[config.mk]
export PLATFORM = asap7
export DESIGN_NAME = ro_freq_meter
export DESIGN_NICKNAME = d
export VERILOG_FILES = /design/src/rtl/ro_pkg.sv /design/src/rtl/ro_sync.sv /design/src/rtl/ro_freq_meter.sv
export SDC_FILE = /design/constraint.sdc
export NUM_CORES = 1
export LEC_CHECK = 0
export BUFFER_PORTS_ARGS = -buffer_cell BUFx3_ASAP7_75t_R
export CAP_MARGIN = 10
export CORE_MARGIN = 1
export CORE_UTILIZATION = 44
export CORNER = TC
export CTS_CLUSTER_SIZE = 30
export DETAILED_ROUTE_END_ITERATION = 10
export GPL_TIMING_DRIVEN = 0
export PLACE_DENSITY = 0.6
export SETUP_SLACK_MARGIN = 15.0
export SYNTH_ARGS = -nofsm -noshare
export SYNTH_HDL_FRONTEND = slang
export SYNTH_SLANG_ARGS = --single-unit
[constraint.sdc]
# times in ps, capacitances in fF
create_clock -name clk -period 420 [get_ports clk]
set_input_delay 42 -clock clk [delete_from_list [all_inputs] [get_ports clk]]
set_output_delay 42 -clock clk [all_outputs]
set_load 0.5 [all_outputs]
[src/rtl/ro_pkg.sv]
// ro_pkg: shared types and constants for the ring-oscillator frequency meter.
//   ro_state_t    - measurement FSM states
//   SETTLE_CYCLES - cycles spent filling the synchroniser and edge detector
//                   before any edge is counted
package ro_pkg;

    typedef enum logic [1:0] {
        IDLE    = 2'd0,
        SETTLE  = 2'd1,
        MEASURE = 2'd2,
        DONE    = 2'd3
    } ro_state_t;

    localparam int SETTLE_CYCLES = 3;
    localparam int SETTLE_W      = $clog2(SETTLE_CYCLES);

endpackage

[src/rtl/ro_sync.sv]
// ro_sync: two-flop synchroniser that brings the selected (asynchronous)
// oscillator output into the clk domain. Both flops reset to 0.
// Ports:
//   clk - system clock
//   rst - asynchronous active-high reset
//   d   - asynchronous input
//   q   - synchronised output, two cycles behind d
module ro_sync (
    input  logic clk,
    input  logic rst,
    input  logic d,
    output logic q
);

    logic meta_q, meta_d;
    logic sync_q, sync_d;

    always_comb begin
        meta_d = d;
        sync_d = meta_q;
    end

    always_ff @(posedge clk or posedge rst) begin
        if (rst) begin
            meta_q <= 1'b0;
            sync_q <= 1'b0;
        end else begin
            meta_q <= meta_d;
            sync_q <= sync_d;
        end
    end

    assign q = sync_q;

endmodule

[src/rtl/ro_freq_meter.sv]
// ro_freq_meter: ring-oscillator bank controller and frequency counter.
// Enables one of NUM_CH oscillators, synchronises its output into clk and
// counts rising edges over a window of gate_cycles clk cycles.
// Optional feature macro: RO_FREQ_CONTINUOUS_EN adds the 'cont' input, which
// makes the meter re-measure back to back with the latched settings.
// Ports:
//   clk, rst     - clock, asynchronous active-high reset
//   start        - request a measurement (accepted in IDLE only)
//   ch_sel       - channel to measure, clamped to NUM_CH-1, latched on start
//   gate_cycles  - window length in clk cycles, latched on start
//   osc_in       - raw oscillator outputs (asynchronous)
//   cont         - (RO_FREQ_CONTINUOUS_EN only) keep measuring after DONE
//   osc_en       - one-hot oscillator enable, zero when not measuring
//   busy         - measurement in progress (SETTLE or MEASURE)
//   done         - one-cycle pulse, count/overflow valid
//   count        - edges counted in the last window (saturating)
//   overflow     - last window saturated the counter
module ro_freq_meter
    import ro_pkg::*;
#(
    parameter int  NUM_CH = 4,
    parameter int  CNT_W  = 16,
    parameter int  GATE_W = 16,
    localparam int CH_W   = $clog2(NUM_CH)
) (
    input  logic              clk,
    input  logic              rst,
    input  logic              start,
    input  logic [CH_W-1:0]   ch_sel,
    input  logic [GATE_W-1:0] gate_cycles,
    input  logic [NUM_CH-1:0] osc_in,
`ifdef RO_FREQ_CONTINUOUS_EN
    input  logic              cont,
`endif
    output logic [NUM_CH-1:0] osc_en,
    output logic              busy,
    output logic              done,
    output logic [CNT_W-1:0]  count,
    output logic              overflow
);

    function automatic logic [CH_W-1:0] clamp_ch(input logic [CH_W-1:0] sel);
        logic [31:0] wide;
        wide = 32'(sel);
        if (wide >= 32'(NUM_CH)) return CH_W'(NUM_CH - 1);
        return sel;
    endfunction

    // Returns {overflow, count} after an optional saturating increment.
    function automatic logic [CNT_W:0] sat_inc(input logic [CNT_W-1:0] c,
                                               input logic             ovf,
                                               input logic             hit);
        if (!hit) return {ovf, c};
        if (&c)   return {1'b1, c};
        return {ovf, c + CNT_W'(1)};
    endfunction

    // Control and output registers (reset)
    ro_state_t          state_q, state_d;
    logic               prev_q, prev_d;
    logic [CNT_W-1:0]   count_q, count_d;
    logic               overflow_q, overflow_d;

    // Data registers (loaded on start, no reset needed)
    logic [CH_W-1:0]    ch_q, ch_d;
    logic [GATE_W-1:0]  gate_q, gate_d;
    logic [GATE_W-1:0]  gate_cnt_q, gate_cnt_d;
    logic [SETTLE_W-1:0] settle_q, settle_d;
    logic [CNT_W-1:0]   cnt_q, cnt_d;
    logic               ovf_q, ovf_d;

    logic               chan_raw;
    logic               chan_sync;
    logic               rise;
    logic [CNT_W:0]     acc;

    // Stage 0: channel mux ahead of the synchroniser
    assign chan_raw = osc_in[ch_q];

    ro_sync u_sync (
        .clk (clk),
        .rst (rst),
        .d   (chan_raw),
        .q   (chan_sync)
    );

    // Stage 1: edge detect on the synchronised channel
    assign rise = chan_sync & ~prev_q;
    assign acc  = sat_inc(cnt_q, ovf_q, rise && (state_q == MEASURE));

    always_comb begin
        state_d    = state_q;
        prev_d     = chan_sync;
        count_d    = count_q;
        overflow_d = overflow_q;
        ch_d       = ch_q;
        gate_d     = gate_q;
        gate_cnt_d = gate_cnt_q;
        settle_d   = settle_q;
        cnt_d      = cnt_q;
        ovf_d      = ovf_q;

        unique case (state_q)
            IDLE: begin
                if (start) begin
                    ch_d     = clamp_ch(ch_sel);
                    gate_d   = gate_cycles;
                    cnt_d    = '0;
                    ovf_d    = 1'b0;
                    settle_d = '0;
                    state_d  = SETTLE;
                end
            end
            SETTLE: begin
                if (settle_q == SETTLE_W'(SETTLE_CYCLES - 1)) begin
                    gate_cnt_d = '0;
                    if (gate_q == '0) begin
                        // Empty window: result is the freshly cleared counter.
                        count_d    = cnt_q;
                        overflow_d = ovf_q;
                        state_d    = DONE;
                    end else begin
                        state_d = MEASURE;
                    end
                end else begin
                    settle_d = settle_q + SETTLE_W'(1);
                end
            end
            MEASURE: begin
                cnt_d      = acc[CNT_W-1:0];
                ovf_d      = acc[CNT_W];
                gate_cnt_d = gate_cnt_q + GATE_W'(1);
                if (gate_cnt_q == gate_q - GATE_W'(1)) begin
                    // Publish on entry to DONE so the result (including an
                    // edge in the last window cycle) is visible with done.
                    count_d    = acc[CNT_W-1:0];
                    overflow_d = acc[CNT_W];
                    state_d    = DONE;
                end
            end
            DONE: begin
                state_d = IDLE;
`ifdef RO_FREQ_CONTINUOUS_EN
                if (cont) begin
                    cnt_d    = '0;
                    ovf_d    = 1'b0;
                    settle_d = '0;
                    state_d  = SETTLE;
                end
`endif
            end
            default: state_d = IDLE;
        endcase
    end

    always_ff @(posedge clk or posedge rst) begin
        if (rst) begin
            state_q    <= IDLE;
            prev_q     <= 1'b0;
            count_q    <= '0;
            overflow_q <= 1'b0;
        end else begin
            state_q    <= state_d;
            prev_q     <= prev_d;
            count_q    <= count_d;
            overflow_q <= overflow_d;
        end
    end

    always_ff @(posedge clk) begin
        ch_q       <= ch_d;
        gate_q     <= gate_d;
        gate_cnt_q <= gate_cnt_d;
        settle_q   <= settle_d;
        cnt_q      <= cnt_d;
        ovf_q      <= ovf_d;
    end

    always_comb begin
        osc_en = '0;
        if (state_q == SETTLE || state_q == MEASURE) osc_en[ch_q] = 1'b1;
    end

    assign busy     = (state_q == SETTLE) || (state_q == MEASURE);
    assign done     = (state_q == DONE);
    assign count    = count_q;
    assign overflow = overflow_q;

endmodule
## Word level (Yosys, flattened, before mapping)

Index checks and enable logic that the tools add are counted.

| storage, ports and cells | value |
|---|---|
| logic and storage cells | 78 |
| output and inout bits | 23 |
| bits in registers | 75 |
| bits of input ports | 25 |

| cells by class | value |
|---|---|
| $lt $le $gt $ge | 2 |
| reductions and logical operators | 15 |
| equality and inequality tests | 10 |
| add/subtract/negate cells | 4 |
| mux-type cells | 33 |
| bitwise gates (word level) | 2 |

Operator list:

| operator | number |
|---|---|
| 16-bit case mux with 2 select lines | 3 |
| 16-bit two-way mux | 5 |
| 17-bit two-way mux | 4 |
| 16-bit by 1-bit adder with 16-bit output (second input constant) | 2 |
| 16-bit == test | 1 |
| 16-bit logical NOT | 1 |
| 16-bit AND reduction | 1 |
| 16-bit by 1-bit subtractor with 16-bit output (second input constant) | 1 |
| 2-bit two-way mux | 5 |
| 2-bit inequality test (second input constant) | 5 |
| 1-bit two-way mux | 9 |
| 2-bit case mux with 4 select lines | 1 |
| 2-bit == test (second input constant) | 3 |
| 2-bit AND reduction | 3 |
| 3-bit AND reduction | 2 |
| 2-bit nonzero test | 3 |
| 4-bit two-way mux | 1 |
| 1-bit case mux with 2 select lines | 2 |
| 2-bit case mux with 2 select lines | 1 |
| 4-bit AND reduction | 1 |
| 2-bit by 3-bit < comparator with 1-bit output (second input constant) | 1 |
| 2-bit by 1-bit adder with 2-bit output (second input constant) | 1 |
| 1-bit binary-select mux with 2-bit select | 1 |
| 1-bit demux with 2-bit select | 1 |
| 7 further kinds | 8 |

## Longest topological paths before layout

Gate-level depths: netlist of the first run.

| depth | value |
|---|---|
| word-level depth | 9 |
| depth in mapped cells | 11 |
| mapped depth without buffers | 7 |

## By module

From an unflattened synthesis of the first run, not the netlist that was laid out.

| unflattened totals | value |
|---|---|
| cells, all modules | 482 |
| area, all modules | 63.656 µm² |

Modules (own cells, without submodules):

| module | times used | cells an instance | sequential area each (µm²) | area an instance (µm²) |
|---|---|---|---|---|
| ro_freq_meter | 1 | 476 | 23.036 | 62.636 |
| ro_sync | 1 | 6 | 0.758 | 1.021 |

## Least setup slack after synthesis of the first run

No wires, ideal clock.

| timing | value |
|---|---|
| path kind | register -> register |
| start | register gate_q[2] |
| end | register count_q[7], in the netlist count[7] |
| library setup time | 18.8 ps |
| arrival time | 364.1 ps |
| period minus slack after synthesis | 382.8 ps |
| stages on the path, launching flop included | 12 |
| data required time | 401.2 ps |
| buffers on the path | 4 |
| slack | 37.2 ps |
| cells stage by stage | DFFHQNx1 -> BUFx6f -> AND4x1 -> BUFx6f -> AND4x1 -> XNOR2x2 -> OR3x1 -> OR4x1 -> BUFx6f -> OAI21x1 -> BUFx6f -> AO21x2 |

| between the ends | value |
|---|---|
| cells in the longest elaborated chain, start to end | 4 |
| elaborated cells on any way between the ends | 6 |
| classes of those cells | add/sub: 1; eq/ne: 3; reduce/logical: 2 |

RTL lines:

| what | line | text |
|---|---|---|
| start, declared | ro_freq_meter.sv:66 | `logic [GATE_W-1:0] gate_q, gate_d;` |
| start signal, assigned | ro_freq_meter.sv:172 | `gate_q <= gate_d;` |
| 16-bit by 1-bit subtractor with 16-bit output | ro_freq_meter.sv:133 | `if (gate_cnt_q == gate_q - GATE_W'(1)) begin` |
| 16-bit == test | ro_freq_meter.sv:133 |  |
| 2-bit inequality test (no line) | n/a |  |
| 4-bit AND reduction (no line) (*) | n/a |  |
| end signal, assigned | ro_freq_meter.sv:165 | `count_q <= count_d;` |
| end, declared | ro_freq_meter.sv:61 | `logic [CNT_W-1:0] count_q, count_d;` |

Mark *: on every way between the ends. The rest lies on a longest branch, timed or not.
A chain may end at the register's enable or synchronous reset.

## Final worst setup path of the first run

| timing | value |
|---|---|
| start | register state_q[0] |
| end | register count_q[6], in the netlist count[6] |

| between the ends | value |
|---|---|
| cells in the longest elaborated chain, start to end | 5 |
| elaborated cells on any way between the ends | 11 |
| classes of those cells | eq/ne: 5; mux: 3; reduce/logical: 3 |

RTL lines:

| what | line | text |
|---|---|---|
| start, declared | ro_freq_meter.sv:59 | `ro_state_t state_q, state_d;` |
| start signal, assigned | ro_freq_meter.sv:163 | `state_q <= state_d;` |
| 2-bit == test | ro_freq_meter.sv:89, ro_freq_meter.sv:103 |  |
| 1-bit logical AND | ro_freq_meter.sv:89 | `assign acc = sat_inc(cnt_q, ovf_q, rise && (state_q == MEASURE));` |
| 17-bit two-way mux | ro_freq_meter.sv:54 | `if (&c) return {1'b1, c};` |
| 16-bit two-way mux | ro_freq_meter.sv:133 |  |
| 16-bit case mux with 2 select lines | ro_freq_meter.sv:103 | `unique case (state_q)` |

Parallel ways exist; a longest one is shown, timed or not. The select of a mux whose other input is x is not followed.

==> flow_summary.yaml, run 1 <==
run_status:
  status: "finished, final reports clean"
cts:
  numCtsBuffers: 9
  clock_latency_ps: 65
  ctsResizeCount: 0
  htreeDepth: 3
  clockRootBuffer: "BUFx4"
  cts_tree: "built"
  cts.sink_count: 75
  clock_path_buffers: 2
  clk_pin_slew_ps: 23
run:
  cap_violations: 0
power_and_ir_drop:
  p_total_mw: 0.942
  p_leak_nw: 62.0
  powerDensity_nw_per_um2: 13300
  peakVddDrop_mv: 3.87
detailed_routing:
  drc: 0
  wl_m3_microns: 615
  wl_m2_microns: 441
  routed_wl_microns: 1170
  ant_nets: 0
  drt-pass1-iter-count: 4
  m4WireLength_microns: 68
  vias: 4297
  wl_per_cell_microns: 1.81
  viasPerCell: 6.67
  drt_iter0_markers: 50
final_layout:
  fillerInstances: 697
  antenna_cells: 0
  layout.cells.non_filler: 644
  layout.nets: 580
  area_delta_synth_final_pct: 17.9
  drive_above_1_share_pct: 37.3
  postLayoutCellArea_sq_um: 70.8
  final_util_pct: 53.8
synth:
  yosysSeqAreaShare_pct: 39.6
  synth-seq-cells: 75
  yosysUniqueCellTypes: 35
  ys_warn_count: 1
  synthesis.area_sq_um: 60.1
  avgSynthCellArea_sq_um: 0.131
  synthCells: 457
place:
  dp_hpwl_microns: 862
  routabilityCongestion: 0.525
  place_area_sq_um: 67.5
  dp.cells: 609
  io_buffers: 47
sta:
  clock_skew_ps: 5.15
  rsz0062_at_grt: "false"
  fin_crit_ps: 394
  setup_viol: 0
  relSlewSlack_pct: 37.7
  tns_ps: 0
  final_hold_viol_count: 0
  finalMaxSlewViolations: 0
  worst_pin_slew_ps: 199
  post-route-period-util_pct: 93.8
  max_clock_freq_mhz: 2540
die:
  initial_utilization_pct: 45.6
  dieArea_sq_um: 187
  pin_count: 48
  fp-row-count: 42
  die_h_microns: 13.7
  die_w_microns: 13.7
  fp.coreArea_sq_um: 132
setup_path:
  cp.arrival_ps: 441
  required_ps: 467
  start_kind: "flop"
  cp_max_fo: 9
  end_kind: "flop"
  crit_type: "reg -> reg"
grt:
  grt_pass1_wl_microns: 1900
  grt_max_degree: 23
  overflow: 0
  grt_usage_pct: 7.85
  grt_pass1_vias: 4003
hold_path:
  hold_class: "in -> reg"
[power breakdown]
group          leakage, nW  switching (mW)  internal (mW)  total, mW
logic                 44.5           0.194          0.235      0.429
registers             15.1          0.0701          0.291      0.361
clock network         2.34          0.0723         0.0795      0.152
total                 62.0           0.337          0.605      0.942
[cells in the final DEF, fill, tap and decap left out, types with 22 or more instances in the layout]
| cell | instances |
|---|---|
| XNOR2x2 | 22 |
| OA211x2 | 22 |
| BUFx3 | 53 |
| TIEHIx1 | 22 |
| OA21x2 | 23 |
| DFFHQNx1 | 53 |
| DFFASRHQNx1 | 22 |
| INVx1 | 55 |
| NOR2x1 | 31 |
| AO21x1 | 48 |
| BUFx2 | 35 |
[critical path, stage by stage, from the launching register on]
cell and delay, ps:
DFFASRHQNx1 83, INVx1 32, OR4x1 56, AO21x1 41, OR3x1 34, BUFx3 27
OR5x1 50, XNOR2x2 32, AO21x2 21
[cell usage after synthesis]
library cell / n / share of area, %
AND4x2: 1 / 0.19
AOI21x1: 11 / 2.1
OR3x1: 21 / 3.1
TIEHIx1: 1 / 0.073
AO21x1: 48 / 7.0
DFFHQNx1: 53 / 26
AND5x1: 1 / 0.19
MAJx2: 1 / 0.22
OA33x2: 1 / 0.24
AND3x1: 11 / 1.6
AO21x2: 4 / 0.68
OA21x2: 23 / 3.9
OR5x1: 3 / 0.58
AND4x1: 6 / 1.0
OR4x1: 14 / 2.4
NAND3x1: 2 / 0.53
BUFx3: 5 / 0.73
BUFx4f: 1 / 0.19
BUFx6f: 4 / 0.97
AND3x2: 1 / 0.17
XNOR2x2: 22 / 5.9
XOR2x2: 7 / 1.9
INVx1: 55 / 4.0
AO32x1: 12 / 2.3
OA211x2: 22 / 4.3
OAI21x1: 15 / 2.9
OR2x2: 9 / 1.3
AOI211x1: 1 / 0.29
OAI22x1: 1 / 0.24
NOR2x1: 31 / 4.5
DFFASRHQNx1: 22 / 14
AND2x2: 12 / 1.7
NOR3x1: 2 / 0.53
BUFx2: 14 / 1.7
NAND2x1: 20 / 2.9
[area by class of cell]
class                   count  area, sq um  share of cell area, %
multi-input cells         302         31.7                   44.7
flip-flops and latches     75         23.8                   33.6
repair buffers             66         5.51                   7.78
well taps                  84         2.45                   3.46
inverters                  55         2.41                   3.40
plain buffers              24         2.16                   3.05
clock buffers              16         1.87                   2.64
tie cells                  22        0.962                   1.36
[logic make-up after synthesis]
| kind of cell | share of synthesized area, % |
|---|---|
| AO/OA/AOI/OAI | 24.0 |
| AND/OR/NAND/NOR | 20.8 |
| buffers and inverters | 7.60 |
| flip-flops | 39.6 |
| XOR/XNOR | 7.74 |
| adder cells (fa/ha/maj) | 0.218 |
| other | 0.0728 |
[flip-flops by register name, summed over array words and instances, names as in the netlist, 2 cells and up]
register and flops:
gate_q 16, gate_cnt_q 16, count 16, settle_q 2
ch_q 2, cnt_q 16, state_q 2
[final timing paths]
kind                       cells past startpoint  slack (ps)       startpoint             to
max                                            8          26       state_q[0]       count[6]
min in group asynchronous                      2          22              rst  u_sync.meta_q
max reg2reg                                    8          26       state_q[0]       count[6]
min reg2reg                                    1          46    u_sync.meta_q       u_sync.q
min                                            3          13  gate_cycles[13]     gate_q[13]
max in group asynchronous                      2         363              rst       count[2]
[stage by stage]
| stage | setup WS [ps] | hold WS [ps] |
|---|---|---|
| detailed placement | 11.7 | 48.0 |
| finish | 26.2 | 12.6 |
| global route | 16.1 | 7.65 |
| floorplan | 37.2 | 46.6 |
| global placement | 11.2 | 48.2 |
| CTS | 26.1 | 9.96 |
[repair_timing]
action / 4_1_cts / 5_1_grt
endpoints found under the setup margin: 4 / 0
hold buffers: 18 / 0
setup buffers: 1 / 0
endpoints found under the hold margin: 18 / 0
[per-layer routing]
layer | vias to the layer above | part of all wire [%] | GRT usage, %
M7 | - | 0 | 0
M6 | 0 | 0 | 0
M5 | 0 | 3.7 | 3.21
M4 | 37 | 5.8 | 2.08
M3 | 167 | 53 | 16.6
M2 | 2344 | 38 | 16.3
M1 | 1749 | - | -
No activity file was read; power rests on OpenSTA's default activity.
==> run 2, diff against run 1 <==
- CTS_BUF_LIST: default -> BUFx8_ASAP7_75t_R BUFx16f_ASAP7_75t_R
- SKIP_LAST_GASP: default -> 1
- SLEW_MARGIN: default -> 30
==> flow_summary.yaml, run 2 (synthesis gave the netlist of run 1 again) <==
run_status:
  status: "finished, final reports clean"
setup_path:
  required_ps: 457
  crit_type: "reg -> reg"
  cp_max_fo: 9
  crit_buf_inv: 2
  slowest_delay_ps: 82
  slowest_stage: "DFFASRHQNx1"
  cpLargestDelayFamily: "simple AND/OR/NAND/NOR gates"
  cp.arrival_ps: 430
  crit_chain: "INVx1, OR4x1, AO21x1, OR3x1, BUFx3, OR5x1, XNOR2x2, AO21x2"
  start_kind: "flop"
  end_kind: "flop"
power_and_ir_drop:
  p_total_mw: 0.951
  p_leak_nw: 61.5
  powerDensity_nw_per_um2: 13600
  netSwitchingPower_mw: 0.341
  p_int_mw: 0.611
  pwr-share-clk_pct: 16.9
  sw_frac_of_total_pct: 35.8
  p_seq_share_pct: 38.2
  combinationalPowerShare_pct: 44.9
  peakVddDrop_mv: 4.51
cts:
  clockRootBuffer: "BUFx8"
  clk_pin_slew_ps: 16
  ctsResizeCount: 0
  cts_tree: "built"
  cts.sink_count: 75
  clock_path_buffers: 2
  htreeDepth: 3
  numCtsBuffers: 9
  clock_latency_ps: 54
detailed_routing:
  ant_nets: 0
  routed_wl_microns: 1160
  m4WireLength_microns: 61
  viasPerCell: 6.64
  vias: 4177
  drt_iter0_markers: 49
  wl_m2_microns: 447
  wl_m3_microns: 613
  wl_per_cell_microns: 1.85
  drc: 0
  drt-pass1-iter-count: 4
place:
  dp_hpwl_microns: 862
  routabilityCongestion: 0.525
  io_buffers: 47
  place_area_sq_um: 67.5
  post-place-ws_ps: 11.7
die:
  initial_utilization_pct: 45.6
  pin_count: 48
  dieArea_sq_um: 187
  fp.coreArea_sq_um: 132
  die_h_microns: 13.7
  die_w_microns: 13.7
  fp-row-count: 42
final_layout:
  seqCellArea_sq_um: 23.8
  final_util_pct: 53.2
  area_delta_synth_final_pct: 16.6
  final_common_cell: "INVx1"
  mostFrequentLayoutCells: "INVx1 (58), BUFx3 (53), DFFHQNx1 (53), AO21x1 (48), NOR2x1 (31)"
  fillerInstances: 696
  drive_above_1_share_pct: 35.0
  multi_input_comb_area_sq_um: 31.7
  postLayoutCellArea_sq_um: 70.1
  antenna_cells: 0
  layout.nets: 565
grt:
  grt_max_degree: 23
  grt_pass1_wl_microns: 1880
  grt_pass1_vias: 3959
  overflow: 0
  grt_usage_pct: 7.76
sta:
  worst_pin_slew_ps: 72.2
  relSlewSlack_pct: 77.4
  finalMaxSlewViolations: 0
  tns_ps: 0
  setup_ws_ps: 26.7
  post-route-period-util_pct: 93.7
  final_hold_viol_count: 0
  setup_viol: 0
  fin_crit_ps: 393
  clock_skew_ps: 3.41
  max_clock_freq_mhz: 2540
  rsz0062_at_grt: "false"
hold_path:
  hold_class: "in -> reg"
run:
  cap_violations: 0
[run 2: cell count changes in the layout (fill, tap and decap cells not counted), moves of 2 or more]
cell,change
BUFx2,-20
BUFx8,+10
BUFx4,-9
BUFx10,-3
INVx1,+3
BUFx6f,+2
INVx2,+2
[run 2: layout make-up]
cell class | instances | share of cell area (%)
Clock buffer | 10 | 2.50
Timing Repair Buffer | 51 | 6.51
Tie cell | 22 | 1.37
Multi-Input combinational cell | 302 | 45.2
Clock inverter | 6 | 0.458
Tap cell | 84 | 3.50
Buffer | 24 | 3.08
Sequential cell | 75 | 34.0
Inverter | 55 | 3.43
[run 2: worst register-to-register path, delay by kind of cell, from the launching register on]
family,cells,stage delay (ps)
flip-flops,1,82
AO/OA/AOI/OAI,2,62
XOR/XNOR,1,32
AND/OR/NAND/NOR,3,140
buffers and inverters,2,60
[run 2: what timing repair did]
item | in CTS | in global routing
hold buffers | 0 | 1
endpoints found under the hold margin | 0 | 3
setup endpoints to repair | 4 | 0
setup buffers | 1 | 0
[run 2: final timing paths]
path | from | end | slack (ps) | depth (start not counted)
max | state_q[0] | count[6] | 27 | 8
min | gate_cycles[15] | gate_q[15] | 7 | 2
max reg2reg | state_q[0] | count[6] | 27 | 8
min reg2reg | u_sync.meta_q | u_sync.q | 46 | 1
max in group asynchronous | rst | count[2] | 358 | 4
min in group asynchronous | rst | u_sync.meta_q | 9 | 3
[run 2: power groups by stage]
| stage | sequential (mW) | combinational [mW] | clock, mW |
|---|---|---|---|
| floorplan | 0.361 | 0.374 | 0 |
| global route | 0.369 | 0.449 | 0.169 |
| global placement | 0.370 | 0.421 | 0 |
| CTS | 0.364 | 0.428 | 0.162 |
| detailed placement | 0.370 | 0.426 | 0 |
| finish | 0.364 | 0.427 | 0.161 |
[run 2: metal layers]
layer / track usage, % / up-vias / part of all wire, %
M6: 0 / 0 / 0
M1: - / 1719 / -
M3: 16.4 / 138 / 53
M2: 16.2 / 2285 / 38
M5: 3.08 / 0 / 3.5
M7: 0 / - / 0
M4: 2.16 / 35 / 5.2
[run 2: through the flow]
step / hold slack, ps / cells
after detailed placement: 48.0 / 609
after global placement: 48.2 / 609
after CTS: 5.77 / 626
final: 7.39 / 629
after floorplan: 46.6 / 478
after global routing: 4.32 / 629
==> run 3, diff against run 2 <==
- CAP_MARGIN: 10 -> 20
- clock period: 420 -> 452 ps (I/O delays scaled with it)
==> flow_summary.yaml, run 3 (synthesis gave the netlist of run 1 again) <==
final_layout:
  drive_above_1_share_pct: 34.9
  area_delta_synth_final_pct: 16.5
  mostFrequentLayoutCells: "INVx1 (58), DFFHQNx1 (53), BUFx3 (52), AO21x1 (48), NOR2x1 (31)"
  multi_input_comb_area_sq_um: 31.7
  layout.nets: 564
  final_util_pct: 53.2
  antenna_cells: 0
  final_common_cell: "INVx1"
  seqCellArea_sq_um: 23.8
  fillerInstances: 696
sta:
  relSlewSlack_pct: 77.4
  final_hold_viol_count: 0
  max_clock_freq_mhz: 2420
  post-route-period-util_pct: 91.3
  tns_ps: 0
  fin_crit_ps: 413
  worst_pin_slew_ps: 72.4
  clock_skew_ps: 3.50
  setup_viol: 0
  finalMaxSlewViolations: 0
  rsz0062_at_grt: "false"
detailed_routing:
  m4WireLength_microns: 61
  vias: 4212
  drt_iter0_markers: 56
  routed_wl_microns: 1160
  wl_m2_microns: 443
  viasPerCell: 6.71
  drc: 0
  wl_m3_microns: 617
  drt-pass1-iter-count: 3
  ant_nets: 0
  wl_per_cell_microns: 1.85
cts:
  clk_pin_slew_ps: 16
  clock_latency_ps: 54
  ctsResizeCount: 0
  htreeDepth: 3
  cts.sink_count: 75
  clockRootBuffer: "BUFx8"
  clock_path_buffers: 2
  postCtsSetupBuffers: 0
  hold_buffers: 0
  numCtsBuffers: 9
  cts_tree: "built"
setup_path:
  cp_max_fo: 10
  required_ps: 488
  crit_type: "reg -> reg"
  end_kind: "flop"
  cp.arrival_ps: 449
  crit_chain: "BUFx6f, AND4x1, BUFx6f, XNOR2x2, OA211x2, OR4x1, OR4x1, BUFx6f, OAI21x1, BUFx6f, AO21x2"
  worst_path_most_repeated_cell: "BUFx6f"
  slowest_delay_ps: 53
  start_kind: "flop"
  slowest_stage: "DFFHQNx1"
  crit_buf_inv: 4
  cpLargestDelayFamily: "simple AND/OR/NAND/NOR gates"
grt:
  grt_pass1_wl_microns: 1880
  grt_max_degree: 23
  grt_pass1_vias: 3950
  grt_usage_pct: 7.76
  overflow: 0
power_and_ir_drop:
  powerDensity_nw_per_um2: 12600
  peakVddDrop_mv: 4.18
  p_leak_nw: 61.3
die:
  die_w_microns: 13.7
  pin_count: 48
  fp.coreArea_sq_um: 132
  fp-row-count: 42
  initial_utilization_pct: 45.6
  die_h_microns: 13.7
  dieArea_sq_um: 187
place:
  routabilityCongestion: 0.525
  io_buffers: 47
  dp_hpwl_microns: 862
run:
  cap_violations: 0
hold_path:
  hold_class: "in -> reg"
run_status:
  status: "finished, final reports clean"
run 3: changes by cell type in the layout (fill, tap and decap cells not counted), sizes merged:
cell	previous run	this run
BUF	85	84
run 3: metrics by stage:
step	setup WS, ps	instances	cell area [sq um]	total power, mW	hold slack (ps)
5_1_grt	28.1	628	70.0	0.918	7.52
6_report	39.5	628	70.0	0.883	10.8
2_1_floorplan	69.2	478	61.0	0.682	46.6
4_1_cts	40.0	625	69.6	0.887	8.97
3_3_place_gp	43.2	609	67.5	0.735	48.2
3_5_place_dp	43.7	609	67.5	0.739	48.0
run 3: final timing paths:
| path | start | to | slack [ps] | depth (start not counted) |
|---|---|---|---|---|
| min in group asynchronous | rst | u_sync.meta_q | 12 | 3 |
| min | gate_cycles[10] | gate_q[10] | 11 | 2 |
| max in group asynchronous | rst | count[2] | 386 | 4 |
| max reg2reg | gate_q[2] | count[7] | 39 | 11 |
| max | gate_q[2] | count[7] | 39 | 11 |
| min reg2reg | u_sync.meta_q | u_sync.q | 46 | 1 |
run 3: layout make-up:
class	count	share of cell area, %
Clock inverter	6	0.458
Multi-Input combinational cell	302	45.3
Tap cell	84	3.50
Buffer	24	3.08
Inverter	55	3.44
Sequential cell	75	34.0
Timing Repair Buffer	50	6.40
Clock buffer	10	2.50
Tie cell	22	1.38
run 3: layer usage:
layer | share of wire [%] | vias to the layer above | GRT usage (%)
M6 | 0 | 0 | 0
M5 | 3.5 | 0 | 3.08
M3 | 53 | 141 | 16.4
M4 | 5.2 | 37 | 2.16
M2 | 38 | 2317 | 16.1
M7 | 0 | - | 0
M1 | - | 1717 | -
run 3: where the power goes:
part	total, mW	internal (mW)	switching [mW]
Sequential	0.338	0.273	0.0649
Combinational	0.397	0.217	0.180
Clock	0.149	0.0780	0.0706
run 3: worst reg2reg max path, stage delays in order (launching register included):
cell and delay [ps]:
DFFHQNx1 53, BUFx6f 22, AND4x1 35, BUFx6f 23
XNOR2x2 36, OA211x2 31, OR4x1 35, OR4x1 39
BUFx6f 26, OAI21x1 37, BUFx6f 34, AO21x2 26
